Note: the PDK is modified. The flow below ran on ASAP7 with modified .lib files, in which the cells' delays, pin capacitances and power were randomly rescaled. The results are therefore not those of the original ASAP7. The other PDK files (.lef, .gds, wire RC) are unchanged.

==> src/rtl/instruction_fetch_stage.sv <==
// Instruction fetch stage: PC, imem req/ready handshake, one-entry holding
// buffer for decode stalls, redirect handling with a drain of in-flight requests.
module instruction_fetch_stage #(
   parameter logic [31:0] RESET_PC = 32'h0000_0000
) (
   input  logic        clk,
   input  logic        rst_n,
   output logic        imem_req,
   output logic [31:0] imem_addr,
   input  logic        imem_ready,
   input  logic [31:0] imem_rdata,
   input  logic        stall,
   input  logic        redirect,
   input  logic [31:0] redirect_pc,
   output logic [31:0] IR,
   output logic [31:0] PC_1,
   output logic        ir_valid
);

   typedef enum logic [1:0] {IDLE, FETCH, FULL, DRAIN} state_e;

   typedef struct packed {
      logic [31:0] ir;
      logic [31:0] pc_1;
   } fetch_word_t;

   state_e      state_q, state_d;
   logic [31:0] pc_q, pc_d;
   logic [31:0] drain_addr_q, drain_addr_d;
   fetch_word_t buf_q, buf_d;
   logic [31:0] ir_q, ir_d;
   logic [31:0] pc_1_q, pc_1_d;
   logic        ir_valid_q, ir_valid_d;

   logic        xfer;
   logic [31:0] pc_inc;

   // Request and address decode from registers only; DRAIN keeps the old address
   // on the bus while pc already points at the redirect target.
   assign imem_req  = (state_q == FETCH) || (state_q == DRAIN);
   assign imem_addr = (state_q == DRAIN) ? drain_addr_q : pc_q;
   assign xfer      = imem_req && imem_ready;
   assign pc_inc    = pc_q + 32'd1;

   assign IR       = ir_q;
   assign PC_1     = pc_1_q;
   assign ir_valid = ir_valid_q;

   always_comb begin
      state_d      = state_q;
      pc_d         = pc_q;
      drain_addr_d = drain_addr_q;
      buf_d        = buf_q;
      ir_d         = ir_q;
      pc_1_d       = pc_1_q;
      ir_valid_d   = ir_valid_q;

      if (redirect) begin
         pc_d       = redirect_pc;
         ir_d       = 32'h0;
         ir_valid_d = 1'b0;
         buf_d      = '0;
         if (imem_req && !imem_ready) begin
            state_d = DRAIN;
            // A second redirect in DRAIN must not move the outstanding address.
            drain_addr_d = imem_addr;
         end else begin
            state_d = FETCH;
         end
      end else begin
         unique case (state_q)
            IDLE: state_d = FETCH;
            FETCH: begin
               if (xfer) begin
                  pc_d = pc_inc;
                  if (!stall) begin
                     ir_d       = imem_rdata;
                     pc_1_d     = pc_inc;
                     ir_valid_d = 1'b1;
                  end else begin
                     buf_d   = '{ir: imem_rdata, pc_1: pc_inc};
                     state_d = FULL;
                  end
               end else if (!stall) begin
                  ir_d       = 32'h0;
                  ir_valid_d = 1'b0;
               end
            end
            FULL: begin
               if (!stall) begin
                  ir_d       = buf_q.ir;
                  pc_1_d     = buf_q.pc_1;
                  ir_valid_d = 1'b1;
                  buf_d      = '0;
                  state_d    = FETCH;
               end
            end
            DRAIN: begin
               if (!stall) begin
                  ir_d       = 32'h0;
                  ir_valid_d = 1'b0;
               end
               if (imem_ready) state_d = FETCH;
            end
            default: state_d = IDLE;
         endcase
      end
   end

   always_ff @(posedge clk or negedge rst_n) begin
      if (!rst_n) begin
         state_q      <= IDLE;
         pc_q         <= RESET_PC;
         drain_addr_q <= RESET_PC;
         buf_q        <= '0;
         ir_q         <= 32'h0;
         pc_1_q       <= 32'h0;
         ir_valid_q   <= 1'b0;
      end else begin
         state_q      <= state_d;
         pc_q         <= pc_d;
         drain_addr_q <= drain_addr_d;
         buf_q        <= buf_d;
         ir_q         <= ir_d;
         pc_1_q       <= pc_1_d;
         ir_valid_q   <= ir_valid_d;
      end
   end

endmodule

==> config.mk <==
export PLATFORM = asap7
export DESIGN_NAME = instruction_fetch_stage
export DESIGN_NICKNAME = d
export VERILOG_FILES = /design/src/rtl/instruction_fetch_stage.sv
export SDC_FILE = /design/constraint.sdc
export NUM_CORES = 1
export LEC_CHECK = 0
export ABC_AREA = 1
export ABC_CLOCK_PERIOD_IN_PS = 320
export BUFFER_PORTS_ARGS = -buffer_cell BUFx2_ASAP7_75t_R
export CAP_MARGIN = 20
export CORE_UTILIZATION = 45
export CORNER = TC
export CTS_CLUSTER_DIAMETER = 40
export DETAILED_ROUTE_END_ITERATION = 12
export GPL_ROUTABILITY_DRIVEN = 0
export GPL_TIMING_DRIVEN = 0
export MAX_ROUTING_LAYER = M5
export PLACE_DENSITY_LB_ADDON = 0.05
export SYNTH_ARGS = -nofsm -noshare
export SYNTH_HDL_FRONTEND = slang
export SYNTH_SLANG_ARGS = --single-unit
export TC_NLDM_LIB_FILES = /design/modified/asap7sc7p5t_AO_RVT_TT_nldm_211120.lib /design/modified/asap7sc7p5t_INVBUF_RVT_TT_nldm_220122.lib /design/modified/asap7sc7p5t_OA_RVT_TT_nldm_211120.lib /design/modified/asap7sc7p5t_SIMPLE_RVT_TT_nldm_211120.lib /design/modified/asap7sc7p5t_SEQ_RVT_TT_nldm_220123.lib
export TNS_END_PERCENT = 20
==> constraint.sdc <==
# times in ps, capacitances in fF
create_clock -name clk -period 320 [get_ports clk]
set_clock_uncertainty 10 [all_clocks]
set_input_delay 64 -clock clk [delete_from_list [all_inputs] [get_ports clk]]
set_output_delay 64 -clock clk [all_outputs]
set_load 5 [all_outputs]
==> asap7_excerpts/config.mk <==
# From asap7/config.mk (excerpt)
# The design's config.mk overrides what is set with ?=.
export DONT_USE_CELLS          = *x1p*_ASAP7* *xp*_ASAP7*
export DONT_USE_CELLS          += SDF* ICG*
export IO_PLACER_H             ?= M4
export IO_PLACER_V             ?= M5
export PLACE_DENSITY ?= 0.60
export MIN_ROUTING_LAYER       ?= M2
export MIN_CLK_ROUTING_LAYER   ?= M4
export MAX_ROUTING_LAYER       ?= M7
==> asap7_excerpts/tech.lef <==
# From asap7/lef/asap7_tech_1x_201209.lef (excerpt)
LAYER M1
  TYPE ROUTING ;
  DIRECTION VERTICAL ;
  PITCH 0.036 ;
  WIDTH 0.018 ;
END M1
LAYER M2
  TYPE ROUTING ;
  DIRECTION HORIZONTAL ;
  WIDTH 0.018 ;
  PITCH 0.045 0.036 ;
END M2
LAYER M3
  TYPE ROUTING ;
  DIRECTION VERTICAL ;
  PITCH 0.036 ;
  WIDTH 0.018 ;
END M3
LAYER M4
  TYPE ROUTING ;
  DIRECTION HORIZONTAL ;
  PITCH 0.048 ;
  WIDTH 0.024 ;
END M4
LAYER M5
  TYPE ROUTING ;
  DIRECTION VERTICAL ;
  PITCH 0.048 ;
  WIDTH 0.024 ;
END M5
LAYER M6
  TYPE ROUTING ;
  DIRECTION HORIZONTAL ;
  PITCH 0.064 ;
  WIDTH 0.032 ;
END M6
LAYER M7
  TYPE ROUTING ;
  DIRECTION VERTICAL ;
  PITCH 0.064 ;
  WIDTH 0.032 ;
  TYPE ROUTING ;
  DIRECTION VERTICAL ;
END M7
# From asap7/lef/asap7sc7p5t_28_R_1x_220121a.lef (excerpt)
SITE asap7sc7p5t
  CLASS CORE ;
  SIZE 0.054 BY 0.270 ;
END asap7sc7p5t
==> asap7_excerpts/setRC.tcl <==
# From asap7/setRC.tcl (excerpt)
# Resistance in kohm and capacitance in fF, per um of wire. Final timing uses extracted values instead.
set_layer_rc -layer M2 -resistance 4.62311E-02 -capacitance 1.84542E-01
set_layer_rc -layer M3 -resistance 3.63251E-02 -capacitance 1.53955E-01
set_layer_rc -layer M4 -resistance 2.03083E-02 -capacitance 1.89434E-01
set_layer_rc -layer M5 -resistance 1.93005E-02 -capacitance 1.71593E-01
set_layer_rc -layer M6 -resistance 1.18619E-02 -capacitance 1.76146E-01
set_layer_rc -layer M7 -resistance 1.25311E-02 -capacitance 1.47030E-01
set_wire_rc -signal -resistance 3.23151E-02 -capacitance 1.73323E-01
set_wire_rc -clock -resistance 5.13971E-02 -capacitance 1.44549E-01
==> asap7_excerpts/modified/cells.lib <==
/* Modified .lib (not the original ASAP7 values) */
/* Excerpt of the modified library that the flow read. Cells: for some kinds of gate, the type with
   the most instances after synthesis of run 1. It also covers part of the worst setup path after
   layout of run 1. Delay tables are given for some arcs of that path, cut to the rows and columns
   near its slews and loads. Of an arc's conditions, only those that set its delay on the path are
   kept. Further tables are examples, with their first few index points only. All files have the
   units and conditions of the first. Other cells, attributes and tables are omitted. */
/* /design/modified/asap7sc7p5t_AO_RVT_TT_nldm_211120.lib (modified) */
library (asap7sc7p5t_AO_RVT_TT_nldm_211120) {
  delay_model : table_lookup;
  capacitive_load_unit (1,ff);
  leakage_power_unit : "1pW";
  time_unit : "1ps";
  voltage_unit : "1V";
  input_threshold_pct_fall : 50;
  input_threshold_pct_rise : 50;
  nom_voltage : 0.7;
  output_threshold_pct_fall : 50;
  output_threshold_pct_rise : 50;
  slew_lower_threshold_pct_fall : 10;
  slew_lower_threshold_pct_rise : 10;
  slew_upper_threshold_pct_fall : 90;
  slew_upper_threshold_pct_rise : 90;
  lu_table_template (delay_template_7x7_x1) {
    variable_1 : input_net_transition;
    variable_2 : total_output_net_capacitance;
  }
  cell (AO21x1_ASAP7_75t_R) {
    area : 0.08748;
    leakage_power () {
      value : 114.053;
    }
    pin (Y) {
      direction : output;
      function : "(A1 * A2) + (B)";
      timing () {
        related_pin : "B";
        timing_sense : positive_unate;
        timing_type : combinational;
        when : "(!A1 * A2)";
        cell_rise (delay_template_7x7_x1) {
          index_1 ("5, 10, 20, 40");
          index_2 ("1.44, 2.88");
          values ( \
            "20.3717, 27.436", \
            "22.5124, 29.5937", \
            "26.1156, 33.2112", \
            "31.1925, 38.3645" \
          );
        }
      }
    }
    pin (A1) {
      direction : input;
      capacitance : 0.489302;
      rise_capacitance : 0.489302;
      fall_capacitance : 0.481782;
    }
    pin (A2) {
      direction : input;
      capacitance : 0.501618;
      rise_capacitance : 0.501618;
      fall_capacitance : 0.501257;
    }
    pin (B) {
      direction : input;
      capacitance : 0.502249;
      rise_capacitance : 0.496769;
      fall_capacitance : 0.502249;
    }
  }
}
/* /design/modified/asap7sc7p5t_INVBUF_RVT_TT_nldm_220122.lib (modified) */
library (asap7sc7p5t_INVBUF_RVT_TT_nldm_211120) {
  lu_table_template (delay_template_7x7_x1) {
    variable_1 : input_net_transition;
    variable_2 : total_output_net_capacitance;
  }
  cell (BUFx12f_ASAP7_75t_R) {
    area : 0.26244;
    pin (Y) {
      direction : output;
      function : "A";
      timing () {
        related_pin : "A";
        timing_sense : positive_unate;
        timing_type : combinational;
        cell_rise (delay_template_7x7_x1) {
          index_1 ("5, 10, 20");
          index_2 ("5.76, 11.52");
          values ( \
            "17.4641, 20.4415", \
            "19.5051, 22.479", \
            "23.2231, 26.1827" \
          );
        }
        cell_fall (delay_template_7x7_x1) {
          index_1 ("10, 20");
          index_2 ("5.76, 11.52");
          values ( \
            "20.8396, 23.5615", \
            "24.8659, 27.5778" \
          );
        }
      }
    }
    pin (A) {
      direction : input;
      capacitance : 2.15545;
      rise_capacitance : 2.15545;
      fall_capacitance : 2.1541;
    }
  }
  cell (BUFx2_ASAP7_75t_R) {
    area : 0.0729;
    leakage_power () {
      value : 182.811;
    }
    pin (Y) {
      direction : output;
      function : "A";
    }
    pin (A) {
      direction : input;
      capacitance : 0.491537;
      rise_capacitance : 0.491537;
      fall_capacitance : 0.491492;
    }
  }
  cell (INVx1_ASAP7_75t_R) {
    area : 0.04374;
    leakage_power () {
      value : 45.5313;
    }
    pin (Y) {
      direction : output;
      function : "!A";
    }
    pin (A) {
      direction : input;
      capacitance : 0.576533;
      rise_capacitance : 0.576533;
      fall_capacitance : 0.576272;
    }
  }
  cell (INVx8_ASAP7_75t_R) {
    area : 0.1458;
    pin (Y) {
      direction : output;
      function : "!A";
      timing () {
        related_pin : "A";
        timing_sense : negative_unate;
        timing_type : combinational;
        cell_rise (delay_template_7x7_x1) {
          index_1 ("10, 20, 40");
          index_2 ("5.76, 11.52");
          values ( \
            "6.83705, 9.19062", \
            "8.99573, 12.0389", \
            "12.0575, 16.1471" \
          );
        }
      }
    }
    pin (A) {
      direction : input;
      capacitance : 4.28783;
      rise_capacitance : 4.28783;
      fall_capacitance : 4.28532;
    }
  }
}
/* /design/modified/asap7sc7p5t_OA_RVT_TT_nldm_211120.lib (modified) */
library (asap7sc7p5t_OA_RVT_TT_nldm_211120) {
  lu_table_template (delay_template_7x7_x1) {
    variable_1 : input_net_transition;
    variable_2 : total_output_net_capacitance;
  }
  power_lut_template (power_template_7x7_x1) {
    variable_1 : input_transition_time;
    variable_2 : total_output_net_capacitance;
  }
  cell (OAI21x1_ASAP7_75t_R) {
    area : 0.11664;
    leakage_power () {
      value : 106.465;
    }
    pin (Y) {
      direction : output;
      function : "(!A1 * !A2) + (!B)";
      timing () {
        related_pin : "A1";
        timing_sense : negative_unate;
        timing_type : combinational;
        cell_rise (delay_template_7x7_x1) {
          index_1 ("5, 10");
          index_2 ("0.72, 1.44, 2.88");
          values ( \
            "9.09181, 11.5996, 16.5767", \
            "10.4268, 12.9598, 17.9683" \
          );
        }
      }
      internal_power () {
        related_pin : "B";
        when : "(!A1 * A2)";
        rise_power (power_template_7x7_x1) {
          index_1 ("5, 10, 20");
          index_2 ("0.72, 1.44");
          values ( \
            "0.397819, 0.402092", \
            "0.386231, 0.393969", \
            "0.381195, 0.383457" \
          );
        }
      }
    }
    pin (A1) {
      direction : input;
      capacitance : 1.01228;
      rise_capacitance : 1.01228;
      fall_capacitance : 0.998316;
    }
    pin (A2) {
      direction : input;
      capacitance : 0.866772;
      rise_capacitance : 0.866772;
      fall_capacitance : 0.866704;
    }
    pin (B) {
      direction : input;
      capacitance : 1.13813;
      rise_capacitance : 1.13618;
      fall_capacitance : 1.13813;
    }
  }
}
/* /design/modified/asap7sc7p5t_SIMPLE_RVT_TT_nldm_211120.lib (modified) */
library (asap7sc7p5t_SIMPLE_RVT_TT_nldm_211120) {
  lu_table_template (delay_template_7x7_x1) {
    variable_1 : input_net_transition;
    variable_2 : total_output_net_capacitance;
  }
  power_lut_template (power_template_7x7_x1) {
    variable_1 : input_transition_time;
    variable_2 : total_output_net_capacitance;
  }
  cell (AND2x2_ASAP7_75t_R) {
    area : 0.08748;
    leakage_power () {
      value : 167.76;
    }
    pin (Y) {
      direction : output;
      function : "(A * B)";
    }
    pin (A) {
      direction : input;
      capacitance : 0.546158;
      rise_capacitance : 0.546158;
      fall_capacitance : 0.531216;
    }
    pin (B) {
      direction : input;
      capacitance : 0.594744;
      rise_capacitance : 0.594408;
      fall_capacitance : 0.594744;
    }
  }
  cell (AND3x1_ASAP7_75t_R) {
    area : 0.08748;
    pin (Y) {
      direction : output;
      function : "(A * B * C)";
      timing () {
        related_pin : "C";
        timing_sense : positive_unate;
        timing_type : combinational;
        cell_rise (delay_template_7x7_x1) {
          index_1 ("10, 20, 40");
          index_2 ("0.72, 1.44");
          values ( \
            "22.8273, 26.3451", \
            "24.4737, 27.9822", \
            "27.2014, 30.7961" \
          );
        }
      }
    }
    pin (A) {
      direction : input;
      capacitance : 0.666423;
      rise_capacitance : 0.665685;
      fall_capacitance : 0.666423;
    }
    pin (B) {
      direction : input;
      capacitance : 0.624907;
      rise_capacitance : 0.624907;
      fall_capacitance : 0.611444;
    }
    pin (C) {
      direction : input;
      capacitance : 0.624088;
      rise_capacitance : 0.624088;
      fall_capacitance : 0.609383;
    }
  }
  cell (NAND2x1_ASAP7_75t_R) {
    area : 0.08748;
    leakage_power () {
      value : 124.08;
    }
    pin (Y) {
      direction : output;
      function : "(!A) + (!B)";
      timing () {
        related_pin : "A";
        timing_sense : negative_unate;
        timing_type : combinational;
        cell_rise (delay_template_7x7_x1) {
          index_1 ("5, 10");
          index_2 ("0.72, 1.44, 2.88");
          values ( \
            "9.75447, 12.5408, 17.9754", \
            "11.3669, 14.2448, 19.6612" \
          );
        }
      }
      internal_power () {
        related_pin : "B";
        rise_power (power_template_7x7_x1) {
          index_1 ("5, 10");
          index_2 ("0.72, 1.44, 2.88");
          values ( \
            "0.207468, 0.215721, 0.222405", \
            "0.199306, 0.205772, 0.213251" \
          );
        }
      }
    }
    pin (A) {
      direction : input;
      capacitance : 1.00999;
      rise_capacitance : 1.00999;
      fall_capacitance : 0.97305;
    }
    pin (B) {
      direction : input;
      capacitance : 1.01014;
      rise_capacitance : 1.00862;
      fall_capacitance : 1.01014;
    }
  }
  cell (NOR2x1_ASAP7_75t_R) {
    area : 0.08748;
    leakage_power () {
      value : 69.7534;
    }
    pin (Y) {
      direction : output;
      function : "(!A * !B)";
      timing () {
        related_pin : "A";
        timing_sense : negative_unate;
        timing_type : combinational;
        cell_rise (delay_template_7x7_x1) {
          index_1 ("5, 10");
          index_2 ("0.72, 1.44, 2.88");
          values ( \
            "10.6356, 13.8507, 20.1845", \
            "12.3586, 15.5991, 21.9659" \
          );
        }
      }
    }
    pin (A) {
      direction : input;
      capacitance : 1.17159;
      rise_capacitance : 1.12758;
      fall_capacitance : 1.17159;
    }
    pin (B) {
      direction : input;
      capacitance : 1.1901;
      rise_capacitance : 1.1901;
      fall_capacitance : 1.18721;
    }
  }
  cell (OR3x1_ASAP7_75t_R) {
    area : 0.08748;
    leakage_power () {
      value : 80.0171;
    }
    pin (Y) {
      direction : output;
      function : "(A) + (B) + (C)";
      timing () {
        related_pin : "A";
        timing_sense : positive_unate;
        timing_type : combinational;
        cell_rise (delay_template_7x7_x1) {
          index_1 ("5, 10");
          index_2 ("0.72, 1.44, 2.88");
          values ( \
            "17.8283, 21.9291, 29.7221", \
            "20.0737, 24.1668, 31.9721" \
          );
        }
      }
    }
    pin (A) {
      direction : input;
      capacitance : 0.656575;
      rise_capacitance : 0.656575;
      fall_capacitance : 0.654247;
    }
    pin (B) {
      direction : input;
      capacitance : 0.613899;
      rise_capacitance : 0.601335;
      fall_capacitance : 0.613899;
    }
    pin (C) {
      direction : input;
      capacitance : 0.614216;
      rise_capacitance : 0.60048;
      fall_capacitance : 0.614216;
    }
  }
  cell (TIEHIx1_ASAP7_75t_R) {
    area : 0.04374;
    leakage_power () {
      value : 0.990821;
    }
    pin (H) {
      direction : output;
      function : "1";
    }
  }
  cell (XOR2x2_ASAP7_75t_R) {
    area : 0.16038;
    leakage_power () {
      value : 174.685;
    }
    pin (Y) {
      direction : output;
      function : "(A * !B) + (!A * B)";
      timing () {
        related_pin : "A";
        timing_sense : positive_unate;
        timing_type : combinational;
        when : "!B";
        cell_rise (delay_template_7x7_x1) {
          index_1 ("5, 10");
          index_2 ("1.44, 2.88, 5.76");
          values ( \
            "24.1892, 28.2916, 35.3224", \
            "25.4559, 29.5555, 36.5862" \
          );
        }
      }
    }
    pin (A) {
      direction : input;
      capacitance : 0.884004;
      rise_capacitance : 0.805581;
      fall_capacitance : 0.884004;
    }
    pin (B) {
      direction : input;
      capacitance : 0.93315;
      rise_capacitance : 0.93315;
      fall_capacitance : 0.925764;
    }
  }
}
/* /design/modified/asap7sc7p5t_SEQ_RVT_TT_nldm_220123.lib (modified) */
library (asap7sc7p5t_SEQ_RVT_TT_nldm_220123) {
  lu_table_template (delay_template_7x7) {
    variable_1 : input_net_transition;
    variable_2 : total_output_net_capacitance;
  }
  power_lut_template (passive_power_template_7x1) {
    variable_1 : input_transition_time;
  }
  cell (DFFASRHQNx1_ASAP7_75t_R) {
    area : 0.37908;
    leakage_power () {
      value : 233.73;
    }
    pin (QN) {
      direction : output;
      function : "IQN";
      timing () {
        related_pin : "CLK";
        timing_sense : non_unate;
        timing_type : rising_edge;
        cell_fall (delay_template_7x7) {
          index_1 ("20, 40");
          index_2 ("0.72, 1.44, 2.88");
          values ( \
            "56.8113, 62.5847, 71.5831", \
            "62.4128, 68.1931, 77.1942" \
          );
        }
      }
    }
    pin (CLK) {
      direction : input;
      capacitance : 0.527705;
      rise_capacitance : 0.527705;
      fall_capacitance : 0.525649;
      internal_power () {
        when : "(!D * !RESETN * !SETN * !QN)";
        rise_power (passive_power_template_7x1) {
          index_1 ("5, 10");
          values ( \
            "0.170889, 0.169029" \
          );
        }
      }
    }
    pin (D) {
      direction : input;
      capacitance : 0.640314;
      rise_capacitance : 0.640314;
      fall_capacitance : 0.636981;
    }
    pin (RESETN) {
      direction : input;
      capacitance : 0.843361;
      rise_capacitance : 0.843361;
      fall_capacitance : 0.840549;
    }
    pin (SETN) {
      direction : input;
      capacitance : 1.23057;
      rise_capacitance : 1.22805;
      fall_capacitance : 1.23057;
    }
    ff (IQN,IQNN) {
      clear : "!SETN";
      clocked_on : "CLK";
      next_state : "!D";
      preset : "!RESETN";
    }
  }
}
The following results are with the modified .lib, not the original.
; ---- Use of the excerpt's cells after synthesis of run 1
[synth_cell_usage]
columns = cell, count, area_um2
row1 = INVx1, 219, 9.579
row2 = NAND2x1, 202, 17.671
row3 = DFFASRHQNx1, 195, 73.921
row4 = AO21x1, 122, 10.673
row5 = BUFx2, 105, 7.654
row6 = OAI21x1, 100, 11.664
row7 = NOR2x1, 49, 4.287
row8 = AND2x2, 41, 3.587
row9 = AND3x1, 39, 3.412
row10 = OR3x1, 34, 2.974
row11 = XOR2x2, 13, 2.085
row12 = BUFx12f, 3, 0.787
row13 = TIEHIx1, 1, 0.044
row14 = types not in the excerpt (20), 243, 30.851
row15 = total, 1366, 179.188

; ---- Slew, load and delay along the final worst setup path of run 1
; Extracted parasitics: loads include the wires, and delays are computed at the effective capacitance, not at the whole load.
[layout_path_start]
kind = register to output
launch_clk_at_ps = 106.2
[layout_arcs]
columns = cell, arc, edges, input_wire_delay_ps, input_slew_ps, output_load_fF, cell_delay_ps, t_out_ps
row1 = DFFASRHQNx1, CLK->QN, rise->fall, 0.0, 22.9, 1.86, 66.0, 172.2
row2 = BUFx6f, A->Y, fall->fall, 0.1, 31.0, 5.52, 30.3, 202.6
row3 = BUFx12f, A->Y, fall->fall, 0.8, 14.0, 7.65, 23.2, 226.6
row4 = INVx8, A->Y, fall->rise, 0.5, 11.6, 11.40, 7.9, 234.9
row5 = BUFx12f, A->Y, rise->rise, 4.2, 18.8, 4.82, 22.2, 261.3
row6 = AND3x1, C->Y, rise->rise, 0.6, 10.2, 0.61, 22.3, 284.1
row7 = AO21x1, B->Y, rise->rise, 0.0, 11.3, 2.52, 28.1, 312.3
row8 = BUFx6f, A->Y, rise->rise, 0.3, 32.9, 5.17, 28.4, 341.0
[layout_capture]
arrival_time_ps = 341.6
t_required_ps = 246.0
slack_ps = -95.6

The following results are with the modified .lib, not the original.
==> results_dict.tcl, run 1 <==
set metrics [dict create \
    synth_most_common_cell "INVx1" \
    whs_endpoint "pc_q[25]$_DFFE_PN0P_" \
    r2r-start "state_q[1]$_DFFE_PN0P_" \
    grt_max_degree 78 \
    portBuffers 165 \
    dp_hpwl_mm 3.54 \
    regArea_um2 73.9 \
    grt_pass1_wl_mm 7.17 \
    cp-start-kind "flip-flop" \
    p_int_uw 1540 \
    slew_viol_final 0 \
    hold_path.class "in -> reg" \
    wire_per_inst_um 2.37 \
    yosysWarnings 1 \
    grt_use_total_pct 15.8 \
    hold_viol 0 \
    cts_buffer_depth 2 \
    multi_input_area_um2 85.4 \
    fin_setup_tns_ps -4787 \
    antenna_cells 0 \
    syn-cell-area_um2 179 \
    clk_latency_ps 108 \
    power.net_switching_uw 1170 \
    synthFlopType "DFFASRHQNx1" \
    firstDrtPassIters 4 \
    powerDensity_mw_per_mm2 11900 \
    reg2reg_depth 10 \
    synthArstFlopShare_pct 100 \
    numCtsBuffers 17 \
    grt_pass1_vias 12900 \
    peakVddDrop_uv 5000 \
    nets 1934 \
    total_power_uw 2710 \
    core_um2 393 \
    critPathKind "reg -> out" \
    reg2reg_slack_ps -28 \
    synth_top_area_share_pct 41.3 \
    ys_types 33 \
    r2r_end "IR[29]$_DFFE_PN0P_" \
    status "complete, but fails checks" \
    vias 14000 \
    crit_fanout 5 \
    path_clk_slew_ps 23 \
    h-tree-depth 4 \
    floorplan.die.width_um 22.0 \
    hold_start "redirect_pc[25]" \
    fin_crit_ps 416 \
    rsz0062_at_grt "true" \
    routed_via_density 6.92 \
    yosysTopAreaCell "DFFASRHQNx1" \
    slew_headroom_pct 55.3 \
    syn_to_final_growth_pct 27.8 \
    first_iter_violations 318 \
    path_cells "BUFx6f > BUFx12f > INVx8 > BUFx12f > AND3x1 > AO21x1 > BUFx6f" \
    die_h_um 22.0 \
    critPathTopFamily "buffers and inverters" \
    combPwrFrac_pct 51.2 \
    p_clk_share_pct 25.8 \
    crit_arrival_ps 342 \
    grt_overflow 0 \
    ys_seq_area_share_pct 41.3 \
    syn_avg_cell_area_um2 0.131 \
    drive_gt1_share_pct 31.5 \
    p_leak_uw 0.187 \
    swShare_pct 43.3 \
    drc 0 \
    finalWorstSetupSlack_ps -95.6 \
    ant_nets 0 \
    synth.area.top_cells "DFFASRHQNx1 (41%), NAND2x1 (9.9%), OAI21x1 (6.5%)" \
    utilization_pct 58.3 \
    cts_tree "built" \
    worst_pin_slew_ps 143 \
    fmax_mhz 2410 \
    seqPwrFrac_pct 23.0 \
    core.rowCount 73 \
    setup_violations 164 \
    hold_depth 5 \
    crit_slowest_cell "DFFASRHQNx1" \
    syn_inst 1366 \
    fin_crit_sh_pct 130 \
    synth.top_cells.by_count "INVx1 (219), NAND2x1 (202), DFFASRHQNx1 (195)" \
    drv_cap 0 \
    synth_seq_cells 195 \
    initial_core_util_pct 45.6 \
    fillCellCount 2231 \
    cp_data_required_time_ps 246 \
    max_stage_delay_ps 66 \
    crit_buf_inv 5 \
    cts_num_sinks 195 \
    ioPinCount 167 \
    cp-end-kind "primary output" \
    postRouteWirelength_mm 4.81 \
    violations "negative setup slack" \
    root_buffer "BUFx4" \
    dieArea_um2 482 \
]
[final cells by class]
cell class              count  area share, %
plain buffers              94           5.05
clock buffers              22           2.00
clock inverters            10          0.860
inverters                 223           4.35
multi-input cells         821           37.3
flip-flops and latches    195           32.3
well taps                 146           1.86
tie cells                 195           3.73
repair buffers            317           12.5
repair inverters            1         0.0382
[cells in the final DEF, fill, tap and decap left out, types with 5 or more instances in the layout]
cell and count:
AOI22x1 6, AO21x1 120, NOR2x1 46, OR2x2 10
AND3x1 39, BUFx2 276, INVx2 5, OAI21x1 100
BUFx12f 22, NAND2x2 7, NAND3x1 19, AND2x2 41
OA211x2 32, INVx1 216, TIEHIx1 195, OR3x1 33
AO22x1 27, DFFASRHQNx1 195, BUFx10 16, OAI22x1 61
BUFx4f 9, OA21x2 29, BUFx3 40, NAND2x1 199
XOR2x2 13, AOI21x1 22, BUFx6f 60
[per-stage QoR]
stage / std cells / area, um2 / setup slack [ps] / hold slack (ps)
detailed placement: 1873 / 205 / -56.0 / 43.9
finish: 2024 / 229 / -95.6 / 8.93
floorplan: 1560 / 188 / 0.830 / 33.0
global placement: 1871 / 204 / -244 / 44.3
CTS: 2002 / 225 / -99.2 / 0.788
global route: 2024 / 229 / -114 / 0.0952
[logic make-up (layout without fill, tap and decap cells)]
kind of cell / count (synthesis) / in the layout / share of synthesized area [%]
AO/OA/AOI/OAI: 404 / 404 / 25.5
other: 1 / 195 / 0.0244
buffers and inverters: 349 / 667 / 11.3
flip-flops: 195 / 195 / 41.3
AND/OR/NAND/NOR: 403 / 403 / 20.7
XOR/XNOR: 14 / 14 / 1.25
[worst register-to-register path: stages (launching register included)]
cell and delay, ps:
DFFASRHQNx1 62, BUFx6f 28, BUFx3 29, NAND2x2 24, AO21x1 31, BUFx6f 23
NAND2x2 11, OR2x2 36, BUFx6f 30, BUFx6f 31, OAI21x1 13
[power groups by stage]
stage / sequential [uW] / clock, uW / combinational (uW)
6_report: 623 / 700 / 1390
5_1_grt: 633 / 732 / 1450
4_1_cts: 624 / 708 / 1370
2_1_floorplan: 615 / 0 / 963
3_5_place_dp: 634 / 0 / 1250
3_3_place_gp: 635 / 0 / 1240
[sequential cells by signal, summed over array words and instances (netlist names)]
name and count:
state_q 2, buf_q 64, PC_1 32, ir_valid 1, IR 32, drain_addr_q 32, pc_q 32
[layer usage]
layer | GRT usage, % | vias to the layer above | routed length [um]
M1 | - | 5200 | -
M2 | 27.2 | 7931 | 1810
M3 | 25.7 | 758 | 2510
M4 | 3.24 | 110 | 370
M5 | 2.81 | 0 | 119
M6 | - | 0 | 0
M7 | - | - | 0
[worst max-delay path by stage]
stage	startpoint	endpoint	cells after the start
2_1_floorplan	state_q[0]$_DFFE_PN0P_	buf_q[41]$_DFFE_PN0P_	10
3_3_place_gp	rst_n	drain_addr_q[20]$_DFFE_PN0P_	1
3_5_place_dp	state_q[0]$_DFFE_PN0P_	imem_addr[29]	8
4_1_cts	state_q[0]$_DFFE_PN0P_	imem_addr[25]	7
5_1_grt	state_q[0]$_DFFE_PN0P_	imem_addr[30]	7
6_report	state_q[0]$_DFFE_PN0P_	imem_addr[28]	7
[timing repair]
action / CTS / global route
setup buffers: 21 / 15
pin swaps: 6 / 4
endpoints found under the setup margin: 188 / 195
cloned: 5 / 3
endpoints found under the hold margin: 148 / 4
hold buffers: 103 / 4
No activity file was read; power rests on OpenSTA's default activity.
==> inputs of run 2 (changes only) <==
ABC_CLOCK_PERIOD_IN_PS = 430   (was 320)
CTS_BUF_LIST = BUFx4_ASAP7_75t_R BUFx8_ASAP7_75t_R   (was not set)
clock period = 430 ps   (was 320 ps; I/O delays follow)
The following results are with the modified .lib, not the original.
==> results_dict.tcl, run 2 (synthesized netlist as in run 1, its figures left out) <==
set metrics [dict create \
    drive_gt1_share_pct 27.4 \
    combPwrFrac_pct 52.6 \
    grt_use_total_pct 15.5 \
    initial_core_util_pct 45.6 \
    status "complete, but fails checks" \
    dp_hpwl_mm 3.54 \
    p_leak_uw 0.159 \
    postRouteWirelength_mm 4.67 \
    worst_pin_slew_ps 142 \
    crit_fanout 5 \
    grt_pass1_vias 12400 \
    wire_per_inst_um 2.42 \
    pre_cts_ws_ps 32.0 \
    core_um2 393 \
    ioPinCount 167 \
    cp-start-kind "flip-flop" \
    nets 1839 \
    fin_crit_ps 433 \
    numCtsBuffers 17 \
    firstDrtPassIters 4 \
    h-tree-depth 4 \
    root_buffer "BUFx4" \
    grt_overflow 0 \
    p_int_uw 1000 \
    slew_headroom_pct 55.5 \
    cts_tree "built" \
    largest_reg_flops 64 \
    critPathKind "reg -> out" \
    power.net_switching_uw 856 \
    place_inst 1873 \
    swShare_pct 46.1 \
    regMostFlops "buf_q" \
    cp_data_required_time_ps 334 \
    path_clk_slew_ps 26 \
    drc 0 \
    floorplan.die.width_um 22.0 \
    fmax_mhz 2310 \
    route.m4.wl_um 376 \
    setup_violations 12 \
    cts_num_sinks 195 \
    fin_cells 1929 \
    rsz0062_at_grt "true" \
    layout_common_cells "BUFx2 (238), INVx1 (218), NAND2x1 (202), DFFASRHQNx1 (195), TIEHIx1 (195)" \
    peakVddDrop_uv 3550 \
    portBuffers 165 \
    final_common_cell "BUFx2" \
    powerDensity_mw_per_mm2 8590 \
    fin_crit_sh_pct 101 \
    slew_viol_final 0 \
    hold_path.class "in -> reg" \
    first_iter_violations 305 \
    finalWorstSetupSlack_ps -2.91 \
    fillCellCount 2232 \
    drv_cap 0 \
    die_h_um 22.0 \
    p_clk_share_pct 22.4 \
    antenna_cells 0 \
    cp-end-kind "primary output" \
    vias 13500 \
    hold_viol 0 \
    wl_m3_mm 2.41 \
    seqPwrFrac_pct 24.9 \
    dieArea_um2 482 \
    crit_arrival_ps 337 \
    cts_buffer_depth 2 \
    top_layer_used "M5" \
    violations "negative setup slack" \
    grt_max_degree 78 \
    core.rowCount 73 \
    syn_to_final_growth_pct 20.7 \
    grt_pass1_wl_mm 7.01 \
    ant_nets 0 \
    clk_latency_ps 103 \
    routed_via_density 7.02 \
    wl_m2_mm 1.77 \
]
==> run 2: cell count changes in the layout (fill, tap and decap cells not counted), sizes merged <==
| cell | before | now |
|---|---|---|
| BUF | 433 | 334 |
| INV | 230 | 234 |
==> run 2: repair_timing <==
action                     4_1_cts  5_1_grt
hold endpoints to repair        87        2
setup buffers                   12        1
setup endpoints to repair       33       33
pin swaps                        2        0
hold buffers                    36        2
cloned                           4        0
resized for setup              138        8
==> run 2: final timing paths <==
kind                            slack, ps                           end  depth (start not counted)              startpoint
worst max-delay path                   -3                 imem_addr[28]                          7  state_q[0]$_DFFE_PN0P_
worst min-delay path                   14          pc_q[27]$_DFFE_PN0P_                          4         redirect_pc[27]
worst max register to register         52         buf_q[20]$_DFFE_PN0P_                         12  state_q[0]$_DFFE_PN0P_
worst min register to register         44         buf_q[52]$_DFFE_PN0P_                          1   buf_q[52]$_DFFE_PN0P_
max in group asynchronous             204  drain_addr_q[27]$_DFFE_PN0P_                          5                   rst_n
min in group asynchronous              21            IR[27]$_DFFE_PN0P_                          3                   rst_n
==> run 2: power groups by stage <==
stage / clock network (uW) / logic, uW / registers [uW]
final: 417 / 978 / 463
after global routing: 440 / 1020 / 471
after CTS: 423 / 980 / 464
after detailed placement: 0 / 928 / 472
after global placement: 0 / 921 / 473
after floorplan: 0 / 717 / 458
==> run 2: final cells by class <==
cell class	count	area, um2	area share (%)
Buffer	95	9.08	4.20
Clock buffer	18	3.00	1.39
Clock inverter	14	2.29	1.06
Inverter	223	9.91	4.58
Multi-Input combinational cell	821	85.0	39.3
Sequential cell	195	73.9	34.2
Tap cell	146	4.26	1.97
Tie cell	195	8.53	3.94
Timing Repair Buffer	221	20.2	9.35
Timing Repair inverter	1	0.0875	0.0404
==> run 2: per-layer routing <==
| layer | track usage, % | vias to the layer above |
|---|---|---|
| M7 | - | - |
| M6 | - | 0 |
| M5 | 2.80 | 0 |
| M4 | 3.34 | 116 |
| M3 | 24.9 | 719 |
| M2 | 26.7 | 7693 |
| M1 | - | 5010 |
==> run 2: critical path, cell delays in order, from the launching register on <==
cell and delay (ps):
DFFASRHQNx1 66, BUFx6f 30, BUFx12f 23, INVx8 9, BUFx12f 22, AND3x1 23, AO21x1 28, BUFx6f 28
==> run 2: stage by stage <==
step | TNS, ps | power (uW) | area, um2 | hold slack (ps) | util [%]
floorplan | 0 | 1170 | 188 | 42.2 | -
global placement | -25266 | 1390 | 204 | 44.3 | 51.9
detailed placement | 0 | 1400 | 205 | 43.9 | 52.2
CTS | -181 | 1870 | 216 | 2.89 | 55.0
global route | -602 | 1930 | 216 | 0.670 | 55.1
finish | -17.0 | 1860 | 216 | 14.1 | 55.1
==> inputs of run 3 (changes only) <==
PLACE_DENSITY = 0.66   (was not set)
PLACE_DENSITY_LB_ADDON = not set   (was 0.05)
The following results are with the modified .lib, not the original.
==> results_dict.tcl, run 3 (synthesized netlist as in run 1, its figures left out) <==
set metrics [dict create \
    ant_nets 0 \
    grt_use_total_pct 15.2 \
    path_clk_slew_ps 26 \
    cp-end-kind "primary output" \
    die_h_um 22.0 \
    grt_overflow 0 \
    reg2reg_slack_ps 56 \
    path_cells "BUFx6f > NOR2x2 > INVx3 > BUFx6f > BUFx12f > AO21x1 > BUFx6f" \
    violations "negative setup slack" \
    cp_common_cell "BUFx6f" \
    crit_buf_inv 5 \
    critPathTopFamily "buffers and inverters" \
    vias 13800 \
    h-tree-depth 4 \
    cts_buffer_depth 2 \
    hold_start "redirect_pc[24]" \
    cts_tree "built" \
    cp-start-kind "flip-flop" \
    powerDensity_mw_per_mm2 8670 \
    ioPinCount 167 \
    crit_slowest_cell "DFFASRHQNx1" \
    wire_per_inst_um 2.35 \
    r2r-start "state_q[0]$_DFFE_PN0P_" \
    regMostFlops "buf_q" \
    layout_common_cells "BUFx2 (258), INVx1 (218), NAND2x1 (202), DFFASRHQNx1 (195), TIEHIx1 (195)" \
    floorplan.die.width_um 22.0 \
    worst_pin_slew_ps 165 \
    r2r_end "buf_q[24]$_DFFE_PN0P_" \
    grt_pass1_wl_mm 6.98 \
    finalWorstSetupSlack_ps -4.26 \
    wl_m3_mm 2.32 \
    place_inst 1873 \
    critPathKind "reg -> out" \
    firstDrtPassIters 4 \
    hold_viol 0 \
    dieArea_um2 482 \
    nets 1862 \
    core.rowCount 73 \
    slew_viol_final 0 \
    initial_core_util_pct 45.6 \
    core_um2 393 \
    fmax_mhz 2300 \
    postRouteWirelength_mm 4.58 \
    hold_path.class "in -> reg" \
    syn_to_final_growth_pct 21.9 \
    portBuffers 165 \
    grt_pass1_vias 12700 \
    first_iter_violations 315 \
    pre_cts_ws_ps 32.3 \
    root_buffer "BUFx4" \
    whs_endpoint "pc_q[24]$_DFFE_PN0P_" \
    antenna_cells 0 \
    cp_data_required_time_ps 334 \
    routed_via_density 7.06 \
    hold_depth 4 \
    numCtsBuffers 17 \
    final_common_cell "BUFx2" \
    crit_fanout 5 \
    drive_gt1_share_pct 28.2 \
    crit_start "state_q[0]$_DFFE_PN0P_" \
    clk_latency_ps 103 \
    max_stage_delay_ps 67 \
    rsz0062_at_grt "true" \
    fin_setup_tns_ps -18.9 \
    largest_reg_flops 64 \
    whs_ps 11.5 \
    drc 0 \
    fin_cells 1952 \
    slew_headroom_pct 48.4 \
    drv_cap 0 \
    crit_arrival_ps 338 \
    setup_violations 12 \
    cts_num_sinks 195 \
    fin_crit_sh_pct 101 \
    peakVddDrop_uv 3350 \
    status "complete, but fails checks" \
    grt_max_degree 80 \
    p_leak_uw 0.159 \
    reg2reg_depth 11 \
    dp_hpwl_mm 3.45 \
    wl_m2_mm 1.76 \
    route.m4.wl_um 398 \
    fin_crit_ps 434 \
]
run 3: repair_timing:
action,in CTS,in global routing
setup buffers,6,2
pin swaps,1,2
gates resized for setup,131,26
hold buffers,34,1
endpoints found under the hold margin,91,7
endpoints found under the setup margin,33,33
gates cloned,7,0
run 3: how the worst max path moves through the flow:
stage | endpoint | slack [ps] | cells after the start
global route | imem_addr[28] | -21 | 7
detailed placement | imem_addr[29] | 32 | 8
global placement | drain_addr_q[2]$_DFFE_PN0P_ | -157 | 1
finish | imem_addr[28] | -4 | 7
CTS | imem_addr[28] | -8 | 7
floorplan | imem_addr[28] | 94 | 7
run 3: worst register-to-register path: cells and delay by family (launching register included):
kind                   cells  stage delay [ps]
buffers and inverters      6              161
AND/OR/NAND/NOR            3               66
flip-flops                 1               65
AO/OA/AOI/OAI              2               51
run 3: cell type report:
type	instances	area, um2
fillers	2165	174
multi-input cells	821	85.0
flip-flops and latches	195	73.9
repair buffers	217	19.3
plain buffers	123	11.4
inverters	223	9.93
tie cells	195	8.53
well taps	146	4.26
clock inverters	15	3.12
clock buffers	17	2.90
run 3: power by group:
part | internal [uW] | switching (uW) | total (uW)
clock network | 184 | 240 | 425
registers | 383 | 78.5 | 461
logic | 456 | 552 | 1010
total | 1020 | 871 | 1890
run 3: layer usage:
layer | vias to the layer above | part of all wire (%) | GRT usage [%]
M3 | 770 | 51 | 23.9
M1 | 5056 | - | -
M4 | 114 | 8.7 | 2.88
M2 | 7837 | 38 | 27.1
M5 | 0 | 2.4 | 2.90
M7 | - | 0 | -
M6 | 0 | 0 | -
run 3: metrics by stage:
step / cell area, um2 / total power (uW) / utilization [%]
2_1_floorplan: 188 / 1170 / -
5_1_grt: 218 / 1970 / 55.6
3_5_place_dp: 205 / 1400 / 52.2
4_1_cts: 217 / 1890 / 55.3
3_3_place_gp: 204 / 1390 / 51.9
6_report: 218 / 1890 / 55.6
